`src/rtl/mux_nto1_pipe.sv`:
```
// mux_nto1_pipe: N-input W-bit select mux into a two-entry skid buffer; `MUX_NTO1_SEL_CHECK_EN enables the sticky SelErr flag
module mux_nto1_pipe #(
  parameter int WIDTH  = 32,
  parameter int NUM_IN = 4,
  parameter int SEL_W  = 2
) (
  input  logic                    Clk,
  input  logic                    Reset_n,
  input  logic [NUM_IN*WIDTH-1:0] DataIn,
  input  logic [SEL_W-1:0]        Sel,
  input  logic                    InValid,
  output logic                    InReady,
  output logic [WIDTH-1:0]        DataOut,
  output logic                    OutValid,
  input  logic                    OutReady,
  output logic                    SelErr
);
  if (NUM_IN < 2 || NUM_IN > (1 << SEL_W)) begin : g_bad_params
    $error("mux_nto1_pipe: NUM_IN=%0d outside 2..2**SEL_W", NUM_IN);
  end
  typedef enum logic [1:0] {EMPTY = 2'b00, ONE = 2'b01, TWO = 2'b11} state_t;
  state_t           state_q, state_d;
  logic [WIDTH-1:0] head_q, skid_q, word;
  logic             accept, take, load_head, load_skid, pop_skid;
  assign InReady  = (state_q != TWO);
  assign OutValid = (state_q != EMPTY);
  assign DataOut  = head_q;
  assign accept   = InValid & InReady;
  assign take     = OutValid & OutReady;
  // select the offered word; an out-of-range Sel matches no lane and yields zero
  always_comb begin
    word = '0;
    for (int i = 0; i < NUM_IN; i++)
      if (Sel == SEL_W'(i)) word = DataIn[i*WIDTH +: WIDTH];
  end
  // next state and storage-load decisions from current state and handshakes
  always_comb begin
    state_d   = state_q;
    load_head = 1'b0;
    load_skid = 1'b0;
    pop_skid  = 1'b0;
    case (state_q)
      EMPTY: begin
        load_head = accept;
        state_d   = accept ? ONE : EMPTY;
      end
      ONE: begin
        load_head = accept & take;
        load_skid = accept & ~take;
        state_d   = (accept & ~take) ? TWO : (take & ~accept) ? EMPTY : ONE;
      end
      TWO: begin
        pop_skid = take;
        state_d  = take ? ONE : TWO;
      end
      default: state_d = EMPTY;
    endcase
  end
  // state register; reset discards both entries at once
  always_ff @(posedge Clk or negedge Reset_n) begin
    if (!Reset_n) state_q <= EMPTY;
    else          state_q <= state_d;
  end
  // head and skid data registers; head keeps its last word after draining
  always_ff @(posedge Clk or negedge Reset_n) begin
    if (!Reset_n) begin
      head_q <= '0;
      skid_q <= '0;
    end else begin
      if (load_head)     head_q <= word;
      else if (pop_skid) head_q <= skid_q;
      if (load_skid)     skid_q <= word;
    end
  end
`ifdef MUX_NTO1_SEL_CHECK_EN
  logic sel_bad, sel_err_q;
  assign sel_bad = (int'(Sel) >= NUM_IN);
  assign SelErr  = sel_err_q;
  // sticky flag: any accepted out-of-range select latches until reset
  always_ff @(posedge Clk or negedge Reset_n) begin
    if (!Reset_n)               sel_err_q <= 1'b0;
    else if (accept && sel_bad) sel_err_q <= 1'b1;
  end
`else
  assign SelErr = 1'b0;
`endif
endmodule
```
`config.mk`:
```
export PLATFORM = ihp-sg13g2
export DESIGN_NAME = mux_nto1_pipe
export DESIGN_NICKNAME = d
export VERILOG_FILES = /design/src/rtl/mux_nto1_pipe.sv
export SDC_FILE = /design/constraint.sdc
export NUM_CORES = 1
export LEC_CHECK = 0
export BUFFER_PORTS_ARGS = -buffer_cell sg13g2_buf_4
export CORE_MARGIN = 30
export CORE_UTILIZATION = 45
export CTS_CLUSTER_SIZE = 5
export DETAILED_ROUTE_END_ITERATION = 12
export HOLD_SLACK_MARGIN = 0.03
export PLACE_DENSITY = 0.74
export SLEW_MARGIN = 10
export SYNTH_ARGS = -nofsm -noshare
export SYNTH_HDL_FRONTEND = slang
export SYNTH_SLANG_ARGS = --single-unit
```
`constraint.sdc`:
```
create_clock -name Clk -period 2.64 [get_ports Clk]
set_clock_uncertainty 0.2 [all_clocks]
set_input_delay 0.528 -clock Clk [delete_from_list [all_inputs] [get_ports Clk]]
set_output_delay 0.528 -clock Clk [all_outputs]
set_load 0.02 [all_outputs]
```
==> results.txt, run 1 <==
The flow ran to the end, but the final reports show violations. The final reports fail on max-fanout violations. The setup violation total in the final timing report is 0. Dividing total power by cell area gives a power density of 334 nW/um^2.

Yosys instantiated no cell more often than inv_1. The number of standard cells in the final layout excluding fillers is 550. The largest net degree at the start of global routing came out at 17. The number of nets handed over by synthesis was between 400 and 500. The die is ~190 um wide.

Sorting the synthesized cells by how often they occur yields inv_1, dfrbpq_1. Synthesis produced between 300 and 400 cells. In this run the standard cell core region covers between 15000 and 20000 sq um. For the worst setup path, the data arrival time is ~0.96 ns. In this run the post-CTS setup repair buffer count came out at 0. Yosys attributes the largest share of cell area to dfrbpq_1, mux4_1, mux2_1. The number of sinks driven by the clock tree came out at 66.

The cell count after placement is slightly above 500. The number of warning messages in the yosys log came out at 1. The number of antenna violations at the first check in global routing came out at 0. The number of max-slew violations in the final report came out at 0. Relative to the synthesized area, the layout overhead comes to 38.9%. The flip-flop and latch count after synthesis came out at between 60 and 70. The biggest fanout along the worst timing path came out at 8. The portion of the post-synthesis area used by sequential elements is 0.456.

The clock passes through at most 2 buffers. The count of buffers from port buffering came out at 167. Among all flip-flop cells after synthesis, the most frequent one is dfrbpq_1. The site row count came out at 33. The TritonCTS clock tree is built. The transition time at the pin with the least slew margin is between 0.4 and 0.5 ns. The count of pins on the block boundary came out at between 150 and 200. The maximum level of the CTS H-tree is 4. Walking the worst path, the cells encountered are buf_1 > or2_1 > buf_4.

Summed over all failing endpoints, the final setup total negative slack is 0 ns. For this configuration, the core starts out at a cell density of 0.454. The distinct cell type count of the synthesized netlist came out at 20. The number of hold buffers added after CTS is 0. The clock latency on the worst-skew pair came out at about 0.33 ns. The number of violations of the max-capacitance limit came out at 0.

The placer congestion estimate is 0.546. The via total after detailed routing came out at between 3000 and 4000. The headroom to the max-slew limit is 0.839.

The number of global-route vias before repair was 3509. The antenna violation net count after detailed routing came out at 0. The worst setup path is launched from a flop. The tap cell count came out at 0. The top achievable clock speed came out at approximately 0.59 GHz.

The routed design has 18.4 mm of wire. In the routed layout, each cell is associated on average with a via count of 5.72. In the final layout, the share of cells above drive strength 1 is 0.344. The share of the synthesized area in the top cell type is 0.456. The quantity of gates resized following cts came out at 0.

In this run, the number of DRC markers left after iteration 0 of detailed routing was roughly 160. The critical path data required time is around 1.9 ns. Summing internal, switching and leakage power gives between 3 and 4 mW. STA classifies the critical path endpoint as an output pin. A synthesized cell averages 21.1 sq um. The net count of the finished layout is roughly 670. Dividing the detail-routed wire length by the instance count gives 33.5 um. The first TritonRoute pass finished after 4 iterations.

The combined area of all synthesized cells is 7090 sq um. The final routed DRC violation total is 0. On the critical path, the stage with the largest delay is an instance of dfrbpq_1. Setup repair after global routing left no endpoint under its margin. The static leakage power came out at ~450 nW. The final design instance area without fill is around 9900 sq um. Subtracting the final worst setup slack from the clock period gives between 1.5 and 2 ns. The setup path with the least slack is of type flop to output pin. The dominant cell type by area after synthesis is dfrbpq_1. The delay of the slowest critical-path stage came out at between 0.2 and 0.25 ns. Dividing the final minimum period by the clock period gives 0.638. The cell chosen for the clock root is buf_4. The total grt overflow came out at 0. The number of max-fanout violations in the final report is 1. In this run the worst hold path is classified as flop to flop. The end-of-flow core utilization is 0.631. The HPWL after detailed placement is around 16 mm. The total inserted antenna cells came out at 0. The maximum vdd drop came out at 4.71 mV. The number of buffers created by CTS is 17. For this run, the total global-route usage over all layers was measured as 0.0732. The clock-pin transition on the worst setup and hold timing paths came out at 0.03 ns. The height of the chip came out at approximately 190 um. The die area is around 34000 sq um.

Once placement finished, the instance area stood at 9390 sq um. The number of hold violations in the final report came out at 0. The first-pass GRT wire length is between 20 and 30 mm.
-- logic make-up (layout without fill, tap and decap cells) --
group                  count (synthesis)  after routing  synth area share
flip-flops                            66             66             0.456
multiplexers                          64             64             0.254
buffers and inverters                129            343             0.143
AND/OR/NAND/NOR                       43             43            0.0801
AO/OA/AOI/OAI                         33             33            0.0668
other                                  1              1           0.00102
-- sequential cells by signal, indices dropped and copies added (netlist names) --
signal,flops
skid_q,32
DataOut,32
state_q,2
-- critical path: cells and delay by family (launching register included) --
family	cells	cell delay, ns
and+or+nand+nor	1	0.12
DFF	1	0.23
buffers and inverters	2	0.28
-- metal layers --
layer,vias to the layer above,GRT usage,wire (um)
Metal3,36,0.109,7680
Metal1,1694,-,-
Metal4,0,0,199
Metal5,-,0,0
Metal2,1416,0.193,10500
-- through the flow --
stage / hold WS [ns] / setup WS, ns
after global routing: 0.114 / 0.867
final: 0.103 / 0.957
after CTS: 0.104 / 0.940
after global placement: 0.0886 / 0.820
after detailed placement: 0.0934 / 0.788
after floorplan: 0.0989 / 1.18
-- placed cells by master (no fill, tap or decap) --
cell	instances
nand3b_1	1
buf_4	168
buf_2	3
a221oi_1	32
or2_1	1
and4_1	32
nand2b_1	2
dfrbpq_1	66
nor2_1	2
nand2b_2	1
o21ai_1	1
buf_8	16
nand2_1	2
tielo	1
mux4_1	32
inv_1	111
buf_1	45
nor2_2	1
mux2_1	32
nor2b_1	1
-- report_power, final --
part | switching, mW | internal, mW
Sequential | 0.0944 | 1.69
Combinational | 0.316 | 0.424
Clock | 0.293 | 0.472
Total | 0.703 | 2.58
-- cell type report --
| type | count | area, sq um |
|---|---|---|
| Sequential cell | 66 | 3230 |
| Clock inverter | 14 | 76.2 |
| Timing Repair Buffer | 215 | 2780 |
| Clock buffer | 17 | 392 |
| Fill cell | 761 | 5770 |
| Multi-Input combinational cell | 140 | 2840 |
| Inverter | 97 | 528 |
| Tie cell | 1 | 7.26 |
-- final timing paths --
check                                     endpoint  cells past startpoint              startpoint  slack, ns
max                                       OutValid                      3    state_q[1]$_DFF_PN0_       0.96
max in group asynchronous  DataOut[23]$_DFFE_PN0P_                      4                 Reset_n       1.41
min reg2reg                 DataOut[7]$_DFFE_PN0P_                      2  DataOut[7]$_DFFE_PN0P_       0.10
max reg2reg                DataOut[18]$_DFFE_PN0P_                      7    state_q[0]$_DFF_PN0_       1.04
min                         DataOut[7]$_DFFE_PN0P_                      2  DataOut[7]$_DFFE_PN0P_       0.10
min in group asynchronous  DataOut[28]$_DFFE_PN0P_                      1                 Reset_n       0.20
(Power assumes the default switching activity.)
==> inputs of run 2 (changes only) <==
Settings changed: PLACE_DENSITY 0.74 to 0.77.
Clock period 2.64 ns to 1.5 ns, I/O delays scaled along.
==> results.txt, run 2 (synthesis gave the netlist of run 1 again) <==
STA puts the critical path data arrival time at roughly 1.5 ns. On the critical path, the stage with the largest delay is an instance of dlygate4sd3_1. The initial standard-cell utilization of the core came out at 0.454. On the worst path, the slowest cell contributes a delay of between 0.3 and 0.4 ns.

At the pin with the least slew margin, the transition time is ~0.19 ns. The relative contribution of sequential cells to total power is 0.540. The width of the die came out at ~190 um. The final design instance area without fill is slightly above 10000 sq um.

The final routed DRC violation total is 0. In the global route stage, overall resource usage came out at 0.0733. The total grt overflow is 0. Of all nets on the critical path, the largest fanout is 8.

The fraction of layout instances using a drive strength above 1 came out at 0.384. The startpoint of the tightest hold check path is OutReady. The site row count came out at 33. The half-perimeter wire length after detailed placement is about 16 mm. The TritonCTS clock tree is built. Entering global routing, the biggest net connects 17 pins. For this design, the sink count on the clock tree is 66.

The number of buffers on the longest clock path is 2. The number of max-fanout violations in the final report is 1. Setup repair after global routing left no endpoint under its margin. The top cell types in the final layout, fill and taps aside, are buf_4, inv_1, dfrbpq_1.

The clock-pin transition on the worst setup and hold timing paths is ~0.030 ns. The total wirelength of the detailed-routed design is between 15 and 20 mm. Tap insertion was completed with 0 tapcells.

The analysis attributes to cell leakage a power of 436 nW. The endpoint of the most critical register-to-register path is DataOut[12]$_DFFE_PN0P_. The most common cell after layout, fill and taps aside is buf_4.

The final route contains between 3000 and 4000 vias. Clock latency on the worst-skew pair, taken at its later pin, is 0.34 ns. The time the final worst path needs with I/O delays and setup came out at approximately 1.4 ns. After detailed routing, the average wire length per cell comes to 33.3 um. The run finished, with violations left. The detailed-route vias per instance came out at roughly 6. The number of buffers created by CTS is 17. Summed over all failing endpoints, the final setup total negative slack is 0 ns. The first-pass detailed-route iteration total is 5.

Of the total power, the share spent switching nets is 0.214. The H-tree was split into 4 levels. The final reports fail on max-fanout violations.

The number of antenna violations at the first check in global routing is 0. The headroom to the max-slew limit came out at 0.922. In this run the remaining antenna-violating nets after routing total 0. The first global-routing pass estimated roughly 27 mm of wire. The startpoint-to-endpoint class of the critical path is primary input to flop. The tree is rooted in a buf_4.

The die area came out at approximately 34000 sq um. The net switching component of the power came out at 1.25 mW. The count of cells along the worst hold path came out at 3. The synthesis-to-layout area growth is 42.1%.

The height of the chip is approximately 190 um. In this run the critical register-to-register path is launched from state_q[0]$_DFF_PN0_. The net count reported at finish came out at 682. The count of buffers from port buffering came out at roughly 170. The number of violations of the max-capacitance limit came out at 0. The starting DRC count in detailed routing came out at 190. The worst setup path is launched from a primary input. The internal portion of the total power is between 4 and 5 mW. For the worst flop-to-flop path, the logic depth is 6.

The kind of end point of the critical path is a flop. The ratio of final minimum period to clock period came out at 0.958. The placer congestion estimate came out at 0.562. The number of hold violations in the final report came to 0.

The number of max-slew violations in the final report came out at 0. The layout has 744 filler cells. The worst hold path terminates at DataOut[5]$_DFFE_PN0P_.

The number of global-route vias before repair is roughly 3500. The critical path data required time came out at approximately 1.5 ns. The clock network fraction of total power came out at 0.230. The path category of the worst min-delay check is primary input to flop. The maximum vdd drop is ~12 mV. Based on the critical path, the design can be clocked at up to approximately 0.70 GHz. The setup violation total in the final timing report is 0.

The slack of the worst reg-to-reg path is around 0.19 ns. The count of pins on the block boundary came out at around 170. Traced cell by cell, the critical path runs through dlygate4sd3_1 > buf_4 > nand2b_1 > nor2_2 > buf_2 > buf_1 > mux2_1. The number of antenna diodes in the final layout is 0. The combinational power share came out at 0.230. The power density normalized to cell area came out at just under 600 nW/um^2. The floorplan step defined a core boundary enclosing between 15000 and 20000 sq um.

Summing all placed instances gives a cell area of 9500 sq um.
-- run 2: cell count changes in the layout (fill, tap and decap cells not counted), sizes merged --
cell         before  now
dlygate4sd3       0    4
buf             232  238
-- run 2: power by group through the flow --
stage	clock network, mW	logic, mW	registers (mW)
2_1_floorplan	0	0.627	3.23
6_report	1.34	1.34	3.15
5_1_grt	1.43	1.45	3.19
4_1_cts	1.36	1.35	3.15
3_3_place_gp	0	1.30	3.15
3_5_place_dp	0	1.33	3.17
-- run 2: layout make-up --
| type | count | area (sq um) | area share |
|---|---|---|---|
| repair buffers | 225 | 3000 | 0.297 |
| inverters | 97 | 528 | 0.0524 |
| flip-flops and latches | 66 | 3240 | 0.321 |
| clock buffers | 17 | 392 | 0.0389 |
| clock inverters | 14 | 76.2 | 0.00756 |
| multi-input cells | 140 | 2840 | 0.282 |
| tie cells | 1 | 7.26 | 0.000720 |
-- run 2: stage by stage --
| step | total power, mW | util | hold WS (ns) | setup slack [ns] | cells |
|---|---|---|---|---|---|
| floorplan | 3.85 | - | 0.0989 | 0.264 | 336 |
| global route | 6.06 | 0.645 | 0.0383 | 0.000472 | 560 |
| global placement | 4.46 | 0.608 | 0.0895 | 0.146 | 524 |
| CTS | 5.86 | 0.642 | 0.0312 | 0.00221 | 558 |
| detailed placement | 4.50 | 0.608 | 0.0912 | 0.0836 | 524 |
| finish | 5.83 | 0.645 | 0.0441 | 0.0632 | 560 |
-- run 2: worst max-delay path, delay by kind of cell --
kind	cells	cell delay, ns
AND/OR/NAND/NOR	2	0.18
multiplexers	1	0.19
buffers and inverters	4	0.79
-- run 2: routing by layer --
metal | wire (um) | vias up | track usage
Metal2 | 10700 | 1509 | 0.194
Metal4 | 193 | 0 | 0
Metal1 | - | 1710 | -
Metal3 | 7730 | 55 | 0.108
Metal5 | 0 | - | 0
-- run 2: timing repair --
action,CTS,global route
hold buffers,3,1
pin swaps,0,0
setup buffers,0,1
endpoints found under the hold margin,6,1
setup endpoints to repair,2,3
resized for setup,4,5
-- run 2: worst max-delay path by stage --
stage / endpoint / slack, ns / start / depth (start not counted)
finish: skid_q[15]$_DFFE_PN0P_ / 0.06 / InValid / 7
global route: DataOut[12]$_DFFE_PN0P_ / 0.0005 / InValid / 7
CTS: InReady / 0.002 / state_q[0]$_DFF_PN0_ / 4
detailed placement: DataOut[12]$_DFFE_PN0P_ / 0.08 / OutReady / 6
global placement: DataOut[18]$_DFFE_PN0P_ / 0.15 / OutReady / 6
floorplan: skid_q[10]$_DFFE_PN0P_ / 0.26 / OutReady / 5
==> inputs of run 3 (changes only) <==
Settings changed: ABC_AREA from default to 1, PLACE_DENSITY 0.77 to 0.74.
==> results.txt, run 3 <==
The number of violations of the max-capacitance limit is 0. The portion of the post-synthesis area used by sequential elements came out at 0.374. The height of the chip came out at slightly below 200 um. The core region is between 15000 and 20000 sq um. Yosys instantiated no cell more often than nand2_2. The number of buffers created by CTS came out at 17. The largest net degree at the start of global routing came out at 17.

The initialized floorplan defines 36 standard-cell rows. The total wirelength of the detailed-routed design is 22.8 mm. Timing analysis after detailed placement gives a worst setup slack of between 0.05 and 0.06 ns. For this design, the slowest cell found on the critical path is dlygate4sd3_1. VDD sags by at most 19.9 mV. The placer congestion estimate is slightly below 0.6.

The worst hold path belongs to the class primary input to flop. The clock-pin transition on the worst setup and hold timing paths came out at about 0.03 ns. The headroom to the max-slew limit is 0.909.

The number of standard cells after synthesis is just over 600. The initial utilization of the core area, before any placement, comes to 0.460. The number of hold violations in the final report is 0. The final reports fail on max-fanout violations.

The share of the synthesized area in the top cell type came out at 0.374. The power density normalized to cell area came out at 543 nW/um^2. The clock passes through at most 2 buffers. For this run, the detailed router's first-pass iteration total came to 4.

The TritonCTS clock tree is built. Synthesis inferred 66 register bits. Across all hold checks on the routed design, the worst slack comes to approximately 0.070 ns.

The top achievable clock speed came out at 0.677 GHz. The delay of the slowest critical-path stage came out at about 0.36 ns. Summed over all instances, the cell type with the most area after synthesis is dfrbpq_1. The number of warning messages in the yosys log came out at 1. The detail route stage leaves a number of antenna-violating nets equal to 0. The via total after detailed routing is about 4600. For this design the static power due to leakage is roughly 540 nW.

The per-instance average area after synthesis is roughly 14 sq um. The post-CTS setup buffer count came out at 0. The run finished, with violations left. The most numerous cell type found on the critical path is buf_4. The clock tree synthesis step divided the H-tree into 4 levels.

The starting DRC count in detailed routing came out at between 200 and 250. The slack of the critical path came out at about 0.024 ns. The die area came out at about 40000 sq um.

The biggest fanout along the worst timing path came out at 8. The repair_antennas step left the layout with diodes totalling 0. The count of buffers from port buffering came out at roughly 170.

The wire length on Metal2 came out at around 12 mm. The critical path launch point type is a primary input. The first-pass GRT wire length came out at 34.8 mm. The distinct cell type count of the synthesized netlist is 17.

The tap cell count came out at 0. In the layout the commonest cells are buf_4, nand2_2, nand2_1. The arrival time at the worst endpoint came out at about 1.5 ns. The wire length on Metal4 is 672 um. The ratio of final minimum period to clock period is 0.984. The total power draw is 6.29 mW.

Sorting the synthesized cells by area gives the leading types as dfrbpq_1, nand2_2, nand3_1. For this run, design rule violations remaining after detail routing come to 0. The fraction of layout instances using a drive strength above 1 is 0.492. The time the final worst path needs with I/O delays and setup is between 1 and 1.5 ns. The startpoint-to-endpoint class of the critical path is primary input to flop.

The total nets after synthesis is about 750. The number of max-slew violations in the final report came out at 0. The end-of-flow core utilization is 0.616.

The detailed-route vias per instance came out at approximately 5.4. The critical path goes through dlygate4sd3_1 > buf_4 > nand2_2 > inv_4 > o21ai_1 > buf_4 > buf_4 > nand2_1 > nand2_2. The tree is rooted in a buf_4.

After detailed routing, the Metal3 layer carries about 10 mm of wire. Summed over all nets, the half-perimeter wirelength after detailed placement is between 15 and 20 mm. Setup repair after global routing could not meet its margin everywhere. The number of global-route vias before repair is approximately 5000. The setup violation total in the final timing report came out at 0. The critical path data required time is around 1.5 ns. The most used flip-flop cell after synthesis is dfrbpq_1. The net count reported at finish is around 980. The combined area of all synthesized cells came out at ~8600 sq um. The number of antenna violations at the first check in global routing was 0. The post-detailed-route wirelength per cell came out at 26.6 um. The worst setup path is captured at a flop. The total track usage came out at 0.0781.

The number of max-fanout violations in the final report was 1. In this run the count of I/O pins placed on the die edge is 169. The width of the die came out at 199 um. Compared with the post-synthesis result, the final layout area differs by 34.0%.

The transition time at the pin with the least slew margin came out at around 0.23 ns. The clock latency on the worst-skew pair came out at between 0.3 and 0.4 ns. The library cell used most frequently in the layout, excluding fill and tap cells, is buf_4. Counting instances in the post-synthesis netlist gives the leading cell types as nand2_2, nand2_1, nand3_1. The number of sinks driven by the clock tree came out at 66.

Summed over all layers, the global routing overflow is 0.
run 3: worst paths after layout:
path / slack (ns) / cells past startpoint / startpoint / endpoint
max in group asynchronous: 0.34 / 4 / Reset_n / skid_q[3]$_DFFE_PN0P_
min in group asynchronous: 0.37 / 2 / Reset_n / DataOut[27]$_DFFE_PN0P_
min: 0.07 / 5 / DataIn[27] / skid_q[27]$_DFFE_PN0P_
max reg2reg: 0.20 / 8 / state_q[1]$_DFF_PN0_ / DataOut[18]$_DFFE_PN0P_
max: 0.02 / 9 / InValid / DataOut[18]$_DFFE_PN0P_
min reg2reg: 0.09 / 2 / skid_q[2]$_DFFE_PN0P_ / skid_q[2]$_DFFE_PN0P_
run 3: cell families after synthesis:
logic type,synth area share
AND/OR/NAND/NOR,0.489
flip-flops,0.374
buffers and inverters,0.101
AO/OA/AOI/OAI,0.0357
other,0.000839
run 3: power breakdown:
| part | internal [mW] | total [mW] | switching, mW |
|---|---|---|---|
| logic | 0.824 | 1.70 | 0.877 |
| registers | 3.04 | 3.22 | 0.182 |
| clock network | 0.830 | 1.36 | 0.534 |
| total | 4.70 | 6.29 | 1.59 |
run 3: layout make-up:
cell class                      instances  area (sq um)
Sequential cell                        66          3230
Timing Repair Buffer                  261          3290
Tie cell                                1          7.26
Multi-Input combinational cell        490          4530
Clock inverter                         14          76.2
Inverter                                8          65.3
Fill cell                            1017          7220
Clock buffer                           17           392
run 3: per-layer routing:
| layer | track usage | vias to the layer above | share of wire |
|---|---|---|---|
| Metal5 | 0 | - | 0 |
| Metal1 | - | 2469 | - |
| Metal4 | 0.00112 | 0 | 0.030 |
| Metal3 | 0.129 | 78 | 0.46 |
| Metal2 | 0.188 | 2075 | 0.51 |
run 3: timing repair:
item	CTS	global route
hold endpoints to repair	5	0
hold buffers	4	0
endpoints found under the setup margin	0	16
resized for setup	0	6
run 3: per-stage QoR:
stage / TNS, ns / cells / area (sq um)
after floorplan: 0 / 611 / 8650
after global placement: 0 / 822 / 11000
after detailed placement: 0 / 822 / 11000
after CTS: 0 / 857 / 11600
after global routing: -0.306 / 857 / 11600
final: 0 / 857 / 11600
run 3: critical path: cells and delay by family:
kind | cells | cell delay [ns]
buf+inv | 5 | 0.82
compound gates | 1 | 0.19
simple gates | 3 | 0.18
